**src/rtl/alu_seq_pkg.sv**
```systemverilog
// Shared opcode constants, FSM state encoding and flag bit positions for alu_seq.
package alu_seq_pkg;

  // Operation codes; 11-15 are illegal.
  localparam logic [3:0] OP_ADD = 4'd0;
  localparam logic [3:0] OP_ADC = 4'd1;
  localparam logic [3:0] OP_SUB = 4'd2;
  localparam logic [3:0] OP_SBB = 4'd3;
  localparam logic [3:0] OP_AND = 4'd4;
  localparam logic [3:0] OP_OR  = 4'd5;
  localparam logic [3:0] OP_XOR = 4'd6;
  localparam logic [3:0] OP_NOT = 4'd7;
  localparam logic [3:0] OP_SHL = 4'd8;
  localparam logic [3:0] OP_SHR = 4'd9;
  localparam logic [3:0] OP_MUL = 4'd10;

  // Bit positions inside flags = {V,N,Z,C}.
  localparam int FLAG_C = 0;
  localparam int FLAG_Z = 1;
  localparam int FLAG_N = 2;
  localparam int FLAG_V = 3;

  typedef enum logic [1:0] {
    S_IDLE = 2'd0,
    S_BUSY = 2'd1,
    S_DONE = 2'd2
  } state_e;

endpackage

```
**src/rtl/alu_seq_comb.sv**
```systemverilog
// Single-cycle datapath for opcodes 0-7: result, carry/borrow and signed overflow.
module alu_seq_comb
  import alu_seq_pkg::*;
#(
  parameter int WIDTH = 8
) (
  input  logic [3:0]       op,
  input  logic [WIDTH-1:0] a,
  input  logic [WIDTH-1:0] b,
  input  logic             cin,
  output logic [WIDTH-1:0] res,
  output logic             carry,
  output logic             ovf
);

  logic [WIDTH:0] wide;
  logic           cin_eff;

  // Arithmetic is done one bit wider so the top bit is carry-out (add) or borrow (sub).
  always_comb begin
    // NOTE: every output gets a default first so no path through the case can infer a latch.
    res     = '0;
    carry   = 1'b0;
    ovf     = 1'b0;
    wide    = '0;
    cin_eff = ((op == OP_ADC) || (op == OP_SBB)) ? cin : 1'b0;
    case (op)
      OP_ADD, OP_ADC: begin
        wide  = {1'b0, a} + {1'b0, b} + (WIDTH+1)'(cin_eff);
        res   = wide[WIDTH-1:0];
        carry = wide[WIDTH];
        ovf   = (a[WIDTH-1] == b[WIDTH-1]) && (res[WIDTH-1] != a[WIDTH-1]);
      end
      OP_SUB, OP_SBB: begin
        // A negative difference leaves bit WIDTH set, i.e. a < b + cin.
        wide  = {1'b0, a} - {1'b0, b} - (WIDTH+1)'(cin_eff);
        res   = wide[WIDTH-1:0];
        carry = wide[WIDTH];
        ovf   = (a[WIDTH-1] != b[WIDTH-1]) && (res[WIDTH-1] != a[WIDTH-1]);
      end
      OP_AND: res = a & b;
      OP_OR:  res = a | b;
      OP_XOR: res = a ^ b;
      OP_NOT: res = ~a;
      default: res = '0;
    endcase
  end

endmodule

```
**src/rtl/alu_seq.sv**
```systemverilog
// Sequential ALU: single-cycle ops via alu_seq_comb, bit-serial shifts and a
// shift-add multiplier iterated in a BUSY state, result held in DONE until taken.
module alu_seq
  import alu_seq_pkg::*;
#(
  parameter int WIDTH = 8
) (
  input  logic             clk,
  input  logic             rst,
  input  logic             in_valid,
  output logic             in_ready,
  input  logic [3:0]       op,
  input  logic [WIDTH-1:0] a,
  input  logic [WIDTH-1:0] b,
  output logic             out_valid,
  input  logic             out_ready,
  output logic [WIDTH-1:0] result,
  output logic [3:0]       flags
);

  localparam int SW = $clog2(WIDTH);
  localparam int CW = SW + 1;

  state_e             state;
  logic [3:0]         op_q;
  logic [WIDTH-1:0]   a_q;       // shift register for SHL/SHR, multiplicand for MUL
  logic [2*WIDTH-1:0] prod_q;    // {partial sum, remaining multiplier bits}
  logic [CW-1:0]      cnt_q;     // iterations left in BUSY

  logic [WIDTH-1:0]   comb_res;
  logic               comb_c;
  logic               comb_v;

  logic [SW-1:0]      shamt;
  logic [WIDTH:0]     mul_sum;
  logic [2*WIDTH-1:0] mul_next;
  logic [WIDTH-1:0]   sh_next;
  logic               sh_out;

  logic               fin;
  logic [WIDTH-1:0]   fin_res;
  logic               fin_c;
  logic               fin_v;

  alu_seq_comb #(.WIDTH(WIDTH)) u_comb (
    .op    (op),
    .a     (a),
    .b     (b),
    .cin   (flags[FLAG_C]),
    .res   (comb_res),
    .carry (comb_c),
    .ovf   (comb_v)
  );

  // One iteration step of the multiplier and shifter, and the values committed on entering DONE.
  always_comb begin
    shamt    = b[SW-1:0];
    mul_sum  = {1'b0, prod_q[2*WIDTH-1:WIDTH]} + (prod_q[0] ? {1'b0, a_q} : '0);
    mul_next = {mul_sum, prod_q[WIDTH-1:1]};
    if (op_q == OP_SHR) begin
      sh_next = {1'b0, a_q[WIDTH-1:1]};
      sh_out  = a_q[0];
    end else begin
      sh_next = {a_q[WIDTH-2:0], 1'b0};
      sh_out  = a_q[WIDTH-1];
    end

    fin     = 1'b0;
    fin_res = '0;
    fin_c   = 1'b0;
    fin_v   = 1'b0;
    case (state)
      S_IDLE: begin
        if (in_valid) begin
          if ((op == OP_SHL) || (op == OP_SHR)) begin
            if (shamt == '0) begin
              fin     = 1'b1;
              fin_res = a;
            end
          end else if (op == OP_MUL) begin
            fin = 1'b0;
          end else if (op <= OP_NOT) begin
            fin     = 1'b1;
            fin_res = comb_res;
            fin_c   = comb_c;
            fin_v   = comb_v;
          end else begin
            fin = 1'b1;   // illegal op: zero result, only Z set
          end
        end
      end
      S_BUSY: begin
        if (cnt_q == CW'(1)) begin
          fin = 1'b1;
          if (op_q == OP_MUL) begin
            fin_res = mul_next[WIDTH-1:0];
            fin_c   = |mul_next[2*WIDTH-1:WIDTH];
            fin_v   = fin_c;
          end else begin
            fin_res = sh_next;
            fin_c   = sh_out;
          end
        end
      end
      default: fin = 1'b0;
    endcase
  end

  // Control FSM with registered handshake outputs, result and flags.
  always_ff @(posedge clk) begin
    // NOTE: sequential state uses non-blocking assignments so every register samples pre-edge values.
    if (rst) begin
      state     <= S_IDLE;
      in_ready  <= 1'b1;
      out_valid <= 1'b0;
      result    <= '0;
      flags     <= '0;
      op_q      <= '0;
      a_q       <= '0;
      prod_q    <= '0;
      cnt_q     <= '0;
    end else begin
      case (state)
        S_IDLE: begin
          if (in_valid) begin
            op_q   <= op;
            a_q    <= a;
            prod_q <= {{WIDTH{1'b0}}, b};
            cnt_q  <= (op == OP_MUL) ? CW'(WIDTH) : CW'(shamt);
            if (!fin) begin
              state    <= S_BUSY;
              in_ready <= 1'b0;
            end
          end
        end
        S_BUSY: begin
          cnt_q <= cnt_q - CW'(1);
          if (op_q == OP_MUL) prod_q <= mul_next;
          else                a_q    <= sh_next;
        end
        S_DONE: begin
          if (out_ready) begin
            state     <= S_IDLE;
            in_ready  <= 1'b1;
            out_valid <= 1'b0;
          end
        end
        default: state <= S_IDLE;
      endcase

      // Entering DONE overrides the state-local updates above.
      if (fin) begin
        state     <= S_DONE;
        in_ready  <= 1'b0;
        out_valid <= 1'b1;
        result    <= fin_res;
        flags     <= {fin_v, fin_res[WIDTH-1], (fin_res == '0), fin_c};
      end
    end
  end

endmodule

```
**config.mk**
```make
export PLATFORM = ihp-sg13g2
export DESIGN_NAME = alu_seq
export DESIGN_NICKNAME = d
export VERILOG_FILES = /design/src/rtl/alu_seq_pkg.sv /design/src/rtl/alu_seq_comb.sv /design/src/rtl/alu_seq.sv
export SDC_FILE = /design/constraint.sdc
export NUM_CORES = 1
export LEC_CHECK = 0
export ABC_AREA = 1
export BUFFER_PORTS_ARGS = -buffer_cell sg13g2_buf_4
export CAP_MARGIN = 10
export CELL_PAD_IN_SITES_DETAIL_PLACEMENT = 1
export CELL_PAD_IN_SITES_GLOBAL_PLACEMENT = 1
export CORE_MARGIN = 25
export CORE_UTILIZATION = 46
export CTS_CLUSTER_DIAMETER = 100
export DETAILED_ROUTE_END_ITERATION = 16
export PLACE_DENSITY = 0.79
export SLEW_MARGIN = 20
export SYNTH_ARGS = -nofsm -noshare
export SYNTH_HDL_FRONTEND = slang
export SYNTH_SLANG_ARGS = --single-unit
```
**constraint.sdc**
```tcl
create_clock -name clk -period 1.89 [get_ports clk]
set_clock_uncertainty 0.15 [all_clocks]
set_input_delay 0.189 -clock clk [delete_from_list [all_inputs] [get_ports clk]]
set_output_delay 0.189 -clock clk [all_outputs]
set_load 0.02 [all_outputs]
```
Word-level counts from Yosys, hierarchy flattened
Cells that the tools add are included.
- register bits: 48
- word-level logic and storage cells: 127
- output and inout port bits: 14
- input bits: 24
- reductions and logical operators: 24
- order comparisons: 1
- equal/unequal tests: 26
- add/sub/neg operators: 6
- multiplexer cells: 55
- bitwise logic cells: 5
- operators with widths (cell ; number):
    8-bit 2-to-1 mux ; 11
    8-bit case mux with 6 select lines ; 1
    16-bit 2-to-1 mux ; 2
    16-bit case mux with 2 select lines ; 1
    8-bit case mux with 2 select lines ; 2
    1-bit 2-to-1 mux ; 25
    4-bit == test, second input constant ; 5
    8-bit by 8-bit adder with 9-bit output ; 2
    4-bit by 3-bit == test with 1-bit output, second input constant ; 4
    3-bit AND reduction ; 5
    1-bit case mux with 2 select lines ; 6
    2-bit inequality test, second input constant ; 5
    9-bit by 1-bit adder with 9-bit output ; 1
    8-bit by 8-bit subtractor with 9-bit output ; 1
    9-bit by 1-bit subtractor with 9-bit output ; 1
    8-bit bitwise AND ; 1
    4-bit by 1-bit == test with 1-bit output, second input constant ; 2
    4-bit by 2-bit == test with 1-bit output, second input constant ; 2
    8-bit logical NOT ; 1
    4-bit 2-to-1 mux ; 2
    8-bit NOT ; 1
    8-bit OR ; 1
    4-bit case mux with 2 select lines ; 1
    8-bit OR reduction ; 1
    20 further kinds ; 33

Logic depth before layout (Yosys ltp)
Gate-level depths: netlist of run 1.
- depth in word-level cells: 12
- mapped depth: 21

Cells and area by module
A second synthesis of run 1 with hierarchy kept.
- cells, all modules: 559
- area total of the unflattened synthesis: 6827.1 sq um
- modules (own cells, without submodules) (module ; instances ; area each (sq um) ; cells an instance):
    alu_seq ; 1 ; 5134.5 ; 365
    alu_seq_comb ; 1 ; 1692.6 ; 194

Worst setup path before layout of run 1
Ideal clock, no wire load.
- path type: register to register
- start point: register prod_q[0]
- end point: register flags[0]
- required time: 1.620 ns
- data arrival time: 1.344 ns
- slack: 0.277 ns
- clock period less this slack: 1.613 ns
- stages on the path, launching flop included: 17
- library setup time: 0.120 ns
- path through: dfrbpq_1 > buf_8 > nand3_1 > o21ai_1 > nand2_1 > o21ai_1 > nand2_2 > o21ai_1 > nand2_1 > nand2_2 > xor2_1 > nor2_1 > nand4_1 > a21oi_2 > nand2b_2 > nor2_2 > nor2_2
- cells in the longest elaborated chain, start to end: 6
- ends and longest elaborated chain (item ; RTL line ; source):
    start: declaration ; alu_seq.sv:27 ; logic [2*WIDTH-1:0] prod_q;
    start signal: assignment ; alu_seq.sv:128 ; prod_q <= {{WIDTH{1'b0}}, b};
    start signal: assignment ; alu_seq.sv:138 ; if (op_q == OP_MUL) prod_q <= mul_next;
    8-bit 2-to-1 mux ; alu_seq.sv:58 ; mul_sum = {1'b0, prod_q[2*WIDTH-1:WIDTH]} + (prod_q[0] ? {1'b0, a_q} : '0);
    8-bit by 8-bit adder with 9-bit output ; alu_seq.sv:58 ;
    8-bit OR reduction ; alu_seq.sv:97 ; fin_c = |mul_next[2*WIDTH-1:WIDTH];
    1-bit 2-to-1 mux ; alu_seq.sv:95 ; if (op_q == OP_MUL) begin
    1-bit 2-to-1 mux ; alu_seq.sv:93 ; if (cnt_q == CW'(1)) begin
    1-bit case mux with 2 select lines ; alu_seq.sv:72 ; case (state)
    end signal: assignment ; alu_seq.sv:157 ; flags <= {fin_v, fin_res[WIDTH-1], (fin_res == '0), fin_c};
    end: declaration ; alu_seq.sv:18 ; output logic [3:0] flags
No other way between the ends.
A chain may end at the register's enable or synchronous reset.

Worst setup path after layout of run 1
- start point: register op_q[3]
- end point: register flags[1]
- cells in the longest elaborated chain, start to end: 6
- ends and longest elaborated chain (item ; RTL line ; source):
    start: declaration ; alu_seq.sv:25 ; logic [3:0] op_q;
    start signal: assignment ; alu_seq.sv:126 ; op_q <= op;
    4-bit == test ; alu_seq.sv:60 ; if (op_q == OP_SHR) begin
    8-bit 2-to-1 mux ; alu_seq.sv:60 ;
    8-bit 2-to-1 mux * ; alu_seq.sv:95 ;
    8-bit 2-to-1 mux * ; alu_seq.sv:93 ;
    8-bit case mux with 2 select lines * ; alu_seq.sv:72 ;
    8-bit logical NOT * ; alu_seq.sv:157 ;
Every way passes the cells marked *; elsewhere a longest branch is shown, timed or not.

==> impl_metrics.toml, run 1 <==
[timing]
setup_ws_ns = -0.0151
setup_tns_ns = -0.0151
rsz0062_at_grt = "yes"
relSlewSlack = 0.827
post-route-period-util = 1.01
finalHoldViolations = 0
setup_viol = 1
fmax_ghz = 0.525
drv_slew = 0
fanout_violations = 0
tightest_slew_ns = 0.434
min_period_ns = 1.91

[clock_network]
cts_buffers = 9
cts_max_level = 3
clk_pin_slew_ns = 0.05
clk_latency_ns = 0.24
cts_tree = "built"
cts-root-buf = "buf_4"
cts_buffer_depth = 2
clock_sinks = 47

[detailed_routing]
first_pass_iters = 4
ant_nets = 0
num_vias = 4245
drcViolationCount = 0
routed_via_density = 5.90
drt_iter0_markers = 289
metal3WireLength_mm = 7.93
wl_per_cell_um = 24.9
highest_layer = "Metal5"
routed_wl_mm = 17.9
routedLengthmetal2_mm = 9.48
wl_metal4_um = 510

[synthesis]
synth_area_leaders = "dfrbpq_1 (32%), nand2_1 (10%), a21oi_1 (10%)"
seq_area_frac_synth = 0.321
synth.top_cells.by_count = "nand2_1 (100), a21oi_1 (79), inv_1 (64), o21ai_1 (51), nor2_1 (49)"
yosysUniqueCellTypes = 33
syn_area_um2 = 7170
yosys_most_used_dff = "dfrbpq_1"
avgSynthCellArea_um2 = 12.0
synth_top_cell_by_area = "dfrbpq_1"
yosysWarnings = 1
synth_top_area_frac = 0.321
ys_ff_latch = 47
syn_inst = 597
yosys.cell_count.top_type = "nand2_1"

[hold_path]
min_to = "op_q[2]"
hp-class = "primary input to flop"
min-delay-start = "op[2]"
whs_path_depth = 3

[cells_and_area]
n_fill_cell = 1181
fin_cells = 720
antenna-diode-count = 0
drive_gt1_frac = 0.151
syn_to_final_growth_pct = 16.6
nNetsFinal = 745

[grt]
antenna_found_initial = 0
grtUsageTotal = 0.0795
grt-ovfl-total = 0
grt_pass1_vias = 4410
grt_max_degree = 9
grt_pass1_wl_mm = 28.4

[power_and_ir_drop]
p_sw_mw = 0.676
peakVddDrop_v = 0.00807
powerDensity_nw_per_um2 = 305
p_clk_frac = 0.161
power.leakage_nw = 373
p_seq_frac = 0.598
switching_share = 0.266
combPwrFrac = 0.241
p_int_mw = 1.87

[floorplanning]
ios = 38
nWellTaps = 0
std_cell_rows = 32
start_util = 0.476
dieArea_um2 = 30600
die_h_um = 175
die_x_um = 175
core_area_um2 = 15000

[setup_path]
rr_endpoint = "flags[1]"
worstSetupEndpointType = "flop"
reg2reg_depth = 14
rr_startpoint = "op_q[3]"
r2r_slack_ns = -0.02
cp.required_ns = 1.86
startpoint_type = "flop"
path_class = "flop to flop"
worstPathMaxFanout = 8
arrival_ns = 1.87

[placed_design]
place.gp.congestion = 0.492
placed_cells = 698
io_buffers = 37
pre_cts_ws_ns = 0.00169
hpwl_mm = 14.8

[outcome]
outcome = "finished with violations"
violations = "negative setup slack"

[run]
maxCapViolCount = 0
## cell usage in the layout, fill, tap and decap left out, types with 4 or more instances in the layout
| cell | instances |
|---|---|
| a21oi_1 | 74 |
| a21oi_2 | 10 |
| a221oi_1 | 10 |
| a22oi_1 | 7 |
| buf_1 | 57 |
| buf_4 | 47 |
| dfrbpq_1 | 45 |
| inv_1 | 65 |
| nand2_1 | 95 |
| nand2_2 | 27 |
| nand2b_1 | 13 |
| nand3_1 | 42 |
| nand3b_1 | 5 |
| nand4_1 | 4 |
| nor2_1 | 48 |
| nor2_2 | 11 |
| nor2b_1 | 9 |
| nor3_1 | 14 |
| o21ai_1 | 51 |
| tiehi | 47 |
| xnor2_1 | 13 |
| xor2_1 | 5 |
## sequential cells by signal (all words and copies together), names as in the netlist
signal and flops:
state 2, result 7, cnt_q 4, prod_q 16
a_q 8, op_q 4, out_valid 1, flags 4
in_ready 1
## cells by family (layout without fill, tap and decap cells)
kind of cell,after synthesis,count (layout),synth area share
simple gates,278,278,0.330
flops,47,47,0.321
buf+inv,99,176,0.102
xor+xnor,18,18,0.0365
other cells,1,47,0.00101
compound gates,154,154,0.209
## what timing repair did
| action | in CTS | in global routing |
|---|---|---|
| setup buffers | 0 | 11 |
| resized for setup | 1 | 13 |
| pin swaps | 0 | 15 |
| setup endpoints to repair | 1 | 9 |
| endpoints found under the hold margin | 1 | 0 |
| hold buffers | 1 | 0 |
## routing by layer
metal,vias up,GRT usage
Metal5,-,0
Metal3,77,0.126
Metal4,2,0.00116
Metal1,2212,-
Metal2,1954,0.199
## area by class of cell
class / instances / area, um2 / area share
multi-input combinational: 450 / 4190 / 0.501
sequential: 47 / 2310 / 0.276
timing repair buffer: 97 / 991 / 0.119
inverter: 69 / 392 / 0.0469
tie: 47 / 341 / 0.0408
clock buffer: 9 / 131 / 0.0156
clock inverter: 1 / 5.44 / 0.000652
## worst max-delay path by stage
stage | startpoint | endpoint | slack, ns | cells past startpoint
global route | prod_q[0] | flags[0] | -0.13 | 15
detailed placement | prod_q[0] | flags[0] | 0.002 | 14
finish | op_q[3] | flags[1] | -0.02 | 14
floorplan | prod_q[0] | flags[0] | 0.28 | 16
global placement | op[3] | flags[1] | 0.03 | 17
CTS | flags[0] | flags[1] | 0.02 | 17
## critical path, stage by stage (launching register included)
cell and delay, ns:
dfrbpq_1 0.18, inv_1 0.04, nor2_1 0.08, nand3_1 0.33, o21ai_1 0.21, nor2_1 0.06
a21oi_1 0.10, nand3b_1 0.11, nor2_1 0.08, nand2_1 0.07, nor2_1 0.07, nand3_1 0.12
nor2_2 0.10, nand2_2 0.05, nand2_1 0.03
## power by group through the flow
stage	registers, mW	clock network [mW]	logic [mW]
floorplan	1.53	0	0.389
global placement	1.53	0	0.571
detailed placement	1.54	0	0.591
CTS	1.52	0.428	0.596
global route	1.53	0.470	0.685
finish	1.52	0.410	0.613
## per-stage QoR
stage / area (um2) / hold slack [ns] / total power, mW / utilization
2_1_floorplan: 7500 / 0.119 / 1.92 / -
3_3_place_gp: 8060 / 0.134 / 2.11 / 0.536
3_5_place_dp: 8060 / 0.143 / 2.13 / 0.536
4_1_cts: 8210 / 0.00906 / 2.54 / 0.546
5_1_grt: 8350 / 0.00625 / 2.68 / 0.555
6_report: 8350 / 0.0221 / 2.54 / 0.555
Note: power is estimated with default switching activity, not from simulation.
==> run 2, diff against run 1 <==
Settings changed: ABC_AREA 1 to default, CORE_MARGIN 25 to default, CORE_UTILIZATION 46 to 37, PLACE_DENSITY 0.79 to 0.63.
==> run 2 against run 1 <==
Effect of this change:
- the run still ends with negative setup slack unresolved
- synthesized cell count increased by 15%
- highest routed layer unchanged
- largest cell class unchanged
- die area increased by 14%
- sequential power about the same
- worst hold slack lost 0.0014 ns
- clock power grew 49%
- core utilization down 8.5 points
- total power up 13%
- non-clock buffer count increased by 133
- sequential share of layout area shrank 5.5 points
==> impl_metrics.toml, run 2 <==
[setup_path]
worstSetupEndpointType = "flop"
startpoint_type = "flop"
worstPathMaxFanout = 3
cp.required_ns = 1.76
arrival_ns = 1.89
crit_slowest_cell = "dfrbpq_2"
cp_slowest_stage_delay_ns = 0.20
path_cells = "nand2_2 -> o21ai_1 -> a221oi_1 -> buf_2 -> o21ai_1 -> buf_1 -> nand4_1 -> buf_2 -> a21o_1 -> o21ai_1 -> a221oi_1 -> a221oi_1"
path_class = "flop to flop"

[timing]
setup_viol = 7
finalHoldViolations = 0
setup_ws_ns = -0.127
fanout_violations = 0
tightest_slew_ns = 0.263
drv_slew = 0
min_period_ns = 2.02
rsz0062_at_grt = "yes"
relSlewSlack = 0.895
post-route-period-util = 1.07
fmax_ghz = 0.496

[detailed_routing]
drcViolationCount = 0
drt_iter0_markers = 263
wl_per_cell_um = 27.9
first_pass_iters = 4
routedLengthmetal2_mm = 12.9
metal3WireLength_mm = 11.6
wl_metal4_um = 633
ant_nets = 0
num_vias = 5486
routed_wl_mm = 25.1
routed_via_density = 6.08
highest_layer = "Metal5"

[cells_and_area]
n_fill_cell = 1732
final_area_um2 = 10500
multi_input_area_um2 = 5420
largest_register_ffs = 16
regArea_um2 = 2320
largest-register = "prod_q"
final_common_cell = "buf_1"
nNetsFinal = 927
drive_gt1_frac = 0.129
syn_to_final_growth_pct = 23.1
final_cell_mix = "buf_1 (155), nor2_1 (80), nand2_1 (66)"
top_regs = "prod_q: 16 flops, a_q: 8 flops, result: 7 flops"
antenna-diode-count = 0

[synthesis]
yosysWarnings = 1
synth.top_cells.by_count = "nor2_1 (83), nand2_1 (69), a21oi_1 (66), o21ai_1 (49)"
syn_inst = 685
synth_top_area_frac = 0.270
yosys_most_used_dff = "dfrbpq_1"
yosysUniqueCellTypes = 33
avgSynthCellArea_um2 = 12.4
synth_top_cell_by_area = "dfrbpq_1"
synth_area_leaders = "dfrbpq_1 (27%), nor2_1 (7.1%), a21oi_1 (7.0%)"
yosys.cell_count.top_type = "nor2_1"
syn_area_um2 = 8510
seq_area_frac_synth = 0.270
ys_ff_latch = 47

[outcome]
outcome = "finished with violations"
violations = "negative setup slack"

[clock_network]
cts_max_level = 3
cts_buffer_depth = 2
cts_tree = "built"
clk_pin_slew_ns = 0.03
clock_sinks = 47
clk_latency_ns = 0.18
cts-root-buf = "buf_8"
cts_buffers = 9

[grt]
grt_max_degree = 9
grt-ovfl-total = 0
grt_pass1_wl_mm = 38.6
antenna_found_initial = 0
grtUsageTotal = 0.0968
grt_pass1_vias = 5729

[power_and_ir_drop]
power.leakage_nw = 688
powerDensity_nw_per_um2 = 275
peakVddDrop_v = 0.00462

[floorplanning]
die_h_um = 187
ios = 38
start_util = 0.382
core_area_um2 = 22300
die_x_um = 187
std_cell_rows = 39
dieArea_um2 = 34900
nWellTaps = 0

[placed_design]
io_buffers = 37
pre_cts_ws_ns = -0.316
placed_cell_area_um2 = 9840
hpwl_mm = 20.6
place.gp.congestion = 0.528

[hold_path]
hp-class = "primary input to flop"

[run]
maxCapViolCount = 0
## run 2: changes by cell type after synthesis, sizes merged, moves of 19 or more
cell   change
nand2     -53
nor2      +24
nand3     -25
inv       -42
buf       +39
a22oi     +19
## run 2: path summary, 6_finish.rpt
path / to / cells after the start / from / slack [ns]
max: flags[0] / 12 / flags[0] / -0.13
max reg2reg: flags[0] / 12 / flags[0] / -0.13
min reg2reg: op_q[3] / 2 / op_q[3] / 0.15
min: result[4] / 2 / rst / 0.02
## run 2: cells by family after synthesis
family / synth area share
buf+inv: 0.107
xor+xnor: 0.0443
flops: 0.270
compound gates: 0.229
mux: 0.0234
simple gates: 0.325
other cells: 0.000853
## run 2: cell type report
class / instances / share of cell area
sequential: 47 / 0.221
clock inverter: 1 / 0.000520
timing repair buffer: 230 / 0.194
tie: 47 / 0.0326
inverter: 27 / 0.0140
clock buffer: 9 / 0.0203
multi-input combinational: 541 / 0.517
## run 2: where the power goes
part / internal, mW / total (mW) / switching, mW
Combinational: 0.319 / 0.777 / 0.459
Sequential: 1.45 / 1.49 / 0.0451
Clock: 0.352 / 0.609 / 0.257
## run 2: per-stage QoR
step | util | power, mW | hold slack, ns | std cells | setup TNS (ns)
4_1_cts | 0.460 | 2.87 | 0.00649 | 887 | -0.284
6_report | 0.470 | 2.88 | 0.0207 | 902 | -0.500
3_5_place_dp | 0.442 | 2.23 | 0.142 | 859 | -1.42
5_1_grt | 0.470 | 3.02 | 0.00772 | 902 | -1.50
3_3_place_gp | 0.442 | 2.21 | 0.134 | 859 | -1.11
2_1_floorplan | - | 1.96 | 0.126 | 731 | 0
## run 2: layer usage
metal / up-vias / GRT usage
Metal1: 2811 / -
Metal2: 2563 / 0.232
Metal3: 110 / 0.161
Metal4: 2 / 0.000644
Metal5: - / 0
## run 2: critical path: cells and delay by family (launching register included)
family                 cells  cell delay [ns]
buffers and inverters      3             0.34
AND/OR/NAND/NOR            2             0.19
flip-flops                 1             0.20
AO/OA/AOI/OAI              7             0.97
## run 2: repair_timing
action                                  CTS  global route
endpoints found under the setup margin    5            14
resized for setup                        11            26
pin swaps                                20            35
endpoints found under the hold margin     0             0
hold buffers                              0             0
setup buffers                            18            17
==> run 3, diff against run 2 <==
Settings changed: CTS_CLUSTER_SIZE from default to 4, PLACE_DENSITY 0.63 to default, PLACE_DENSITY_LB_ADDON from default to 0.3.
==> run 3 against run 2 <==
Effect of this change:
- the flow still finishes with violations (negative setup slack)
- routed wire length shrank 4.6%
- design area shrank 1.7%
- critical path depth shrank 1
- clock power grew 0.8%
- global-route usage shrank 0.27 points
- register-to-register slack gained 0.07 ns
- combinational power shrank 3.5%
- sequential cell count is the same
- via count is essentially flat
- first-iteration DRC count grew 39%
- core utilization shrank 0.82 points
- non-clock buffer count shrank 10
- critical path type unchanged
- highest routed layer is now Metal4
==> impl_metrics.toml, run 3 (synthesis results as in run 2) <==
[grt]
grtUsageTotal = 0.0941
grt-ovfl-total = 0
antenna_found_initial = 0
grt_max_degree = 9
grt_pass1_vias = 5758
grt_pass1_wl_mm = 38.1

[setup_path]
path_class = "flop to flop"
reg2reg_depth = 11
startpoint_type = "flop"
arrival_ns = 1.85
rr_endpoint = "flags[1]"
worstPathMaxFanout = 3
r2r_slack_ns = -0.05
rr_startpoint = "flags[0]"
worstSetupEndpointType = "flop"
cp.required_ns = 1.80

[detailed_routing]
routedLengthmetal2_mm = 12.5
wl_metal4_mm = 1.04
drt_iter0_markers = 366
num_vias = 5487
ant_nets = 0
first_pass_iters = 5
drcViolationCount = 0
metal3WireLength_mm = 10.5
routed_wl_mm = 24.0
wl_per_cell_um = 26.9
routed_via_density = 6.15

[hold_path]
whs_path_depth = 2
min_to = "result[4]"
min-delay-start = "rst"
hp-class = "primary input to flop"

[run]
maxCapViolCount = 0

[power_and_ir_drop]
p_seq_frac = 0.522
p_int_mw = 2.10
combPwrFrac = 0.263
power_mw = 2.86
switching_share = 0.263
p_sw_mw = 0.752
p_clk_frac = 0.215
powerDensity_nw_per_um2 = 277
peakVddDrop_v = 0.00696
power.leakage_nw = 694

[timing]
post-route-period-util = 1.03
setup_viol = 3
min_period_ns = 1.94
drv_slew = 0
tightest_slew_ns = 0.306
relSlewSlack = 0.878
rsz0062_at_grt = "yes"
finalHoldViolations = 0
fmax_ghz = 0.514
fanout_violations = 0
setup_ws_ns = -0.0538

[clock_network]
cts-root-buf = "buf_8"
cts_tree = "built"
clk_latency_ns = 0.17
clock_sinks = 47
cts_buffer_depth = 2
cts_max_level = 3
clk_pin_slew_ns = 0.03
cts_buffers = 9

[floorplanning]
start_util = 0.382
dieArea_um2 = 34900
die_h_um = 187
std_cell_rows = 39
nWellTaps = 0
ios = 38
core_area_um2 = 22300
die_x_um = 187

[outcome]
violations = "negative setup slack"
outcome = "finished with violations"

[placed_design]
hpwl_mm = 19.7
place.gp.congestion = 0.499
io_buffers = 37
placed_cells = 864

[cells_and_area]
n_fill_cell = 1743
nNetsFinal = 917
regArea_um2 = 2300
final_cell_mix = "buf_1 (156), nor2_1 (82), nand2_1 (67)"
drive_gt1_frac = 0.102
top_regs = "prod_q: 16 flops, a_q: 8 flops, result: 7 flops"
final_common_cell = "buf_1"
fin_cells = 892
largest-register = "prod_q"
multi_input_area_um2 = 5370
syn_to_final_growth_pct = 20.9
antenna-diode-count = 0
largest_register_ffs = 16
## run 3: cell types whose count changed in the layout (fill, tap and decap cells not counted), sizes merged
cell	before	now
buf	239	229
## run 3: layout make-up
class                           instances  area share
Inverter                               27      0.0143
Multi-Input combinational cell        541       0.522
Clock inverter                          1    0.000529
Clock buffer                            9      0.0206
Tie cell                               47      0.0331
Sequential cell                        47       0.224
Timing Repair Buffer                  220       0.186
## run 3: through the flow
| step | setup TNS [ns] | hold slack [ns] | worst slack [ns] | utilization | cell area (um2) |
|---|---|---|---|---|---|
| CTS | -0.0330 | 0.0147 | -0.0330 | 0.456 | 10200 |
| detailed placement | -0.803 | 0.136 | -0.208 | 0.442 | 9850 |
| finish | -0.0951 | 0.0263 | -0.0538 | 0.462 | 10300 |
| global route | -0.825 | 0.0171 | -0.188 | 0.462 | 10300 |
| global placement | -0.359 | 0.130 | -0.166 | 0.442 | 9850 |
| floorplan | 0 | 0.126 | 0.0441 | - | 8850 |
## run 3: critical path, cell delays in order (launching register included)
cell      delay [ns]
dfrbpq_2        0.21
and2_1          0.12
nand3_1         0.15
buf_2           0.13
buf_1           0.07
o21ai_1         0.07
xor2_1          0.15
o21ai_1         0.08
a221oi_1        0.19
nand4_1         0.17
nor4_1          0.19
a21o_1          0.14
## run 3: how the worst max path moves through the flow
stage                     startpoint  depth (start not counted)        to
after floorplan                op[3]                         11  flags[3]
after global placement          b[0]                         12  flags[1]
after detailed placement       op[0]                         12  flags[1]
after CTS                   flags[0]                         10  flags[1]
after global routing        flags[0]                         11  flags[1]
final                       flags[0]                         11  flags[1]
## run 3: power groups by stage
stage,Clock [mW],Sequential [mW],Combinational (mW)
after floorplan,0,1.49,0.473
after detailed placement,0,1.50,0.710
after global routing,0.664,1.50,0.828
after global placement,0,1.50,0.686
final,0.614,1.49,0.750
after CTS,0.633,1.49,0.724
## run 3: what timing repair did
item,CTS,global route
setup buffers,8,14
hold buffers,0,0
gates resized for setup,7,15
gates cloned,0,0
pin swaps,13,26
setup endpoints to repair,4,15
## run 3: per-layer routing
metal	GRT usage	part of all wire	vias to the layer above
Metal4	0.00669	0.043	0
Metal1	-	-	2787
Metal3	0.150	0.44	143
Metal5	0	0	-
Metal2	0.228	0.52	2557
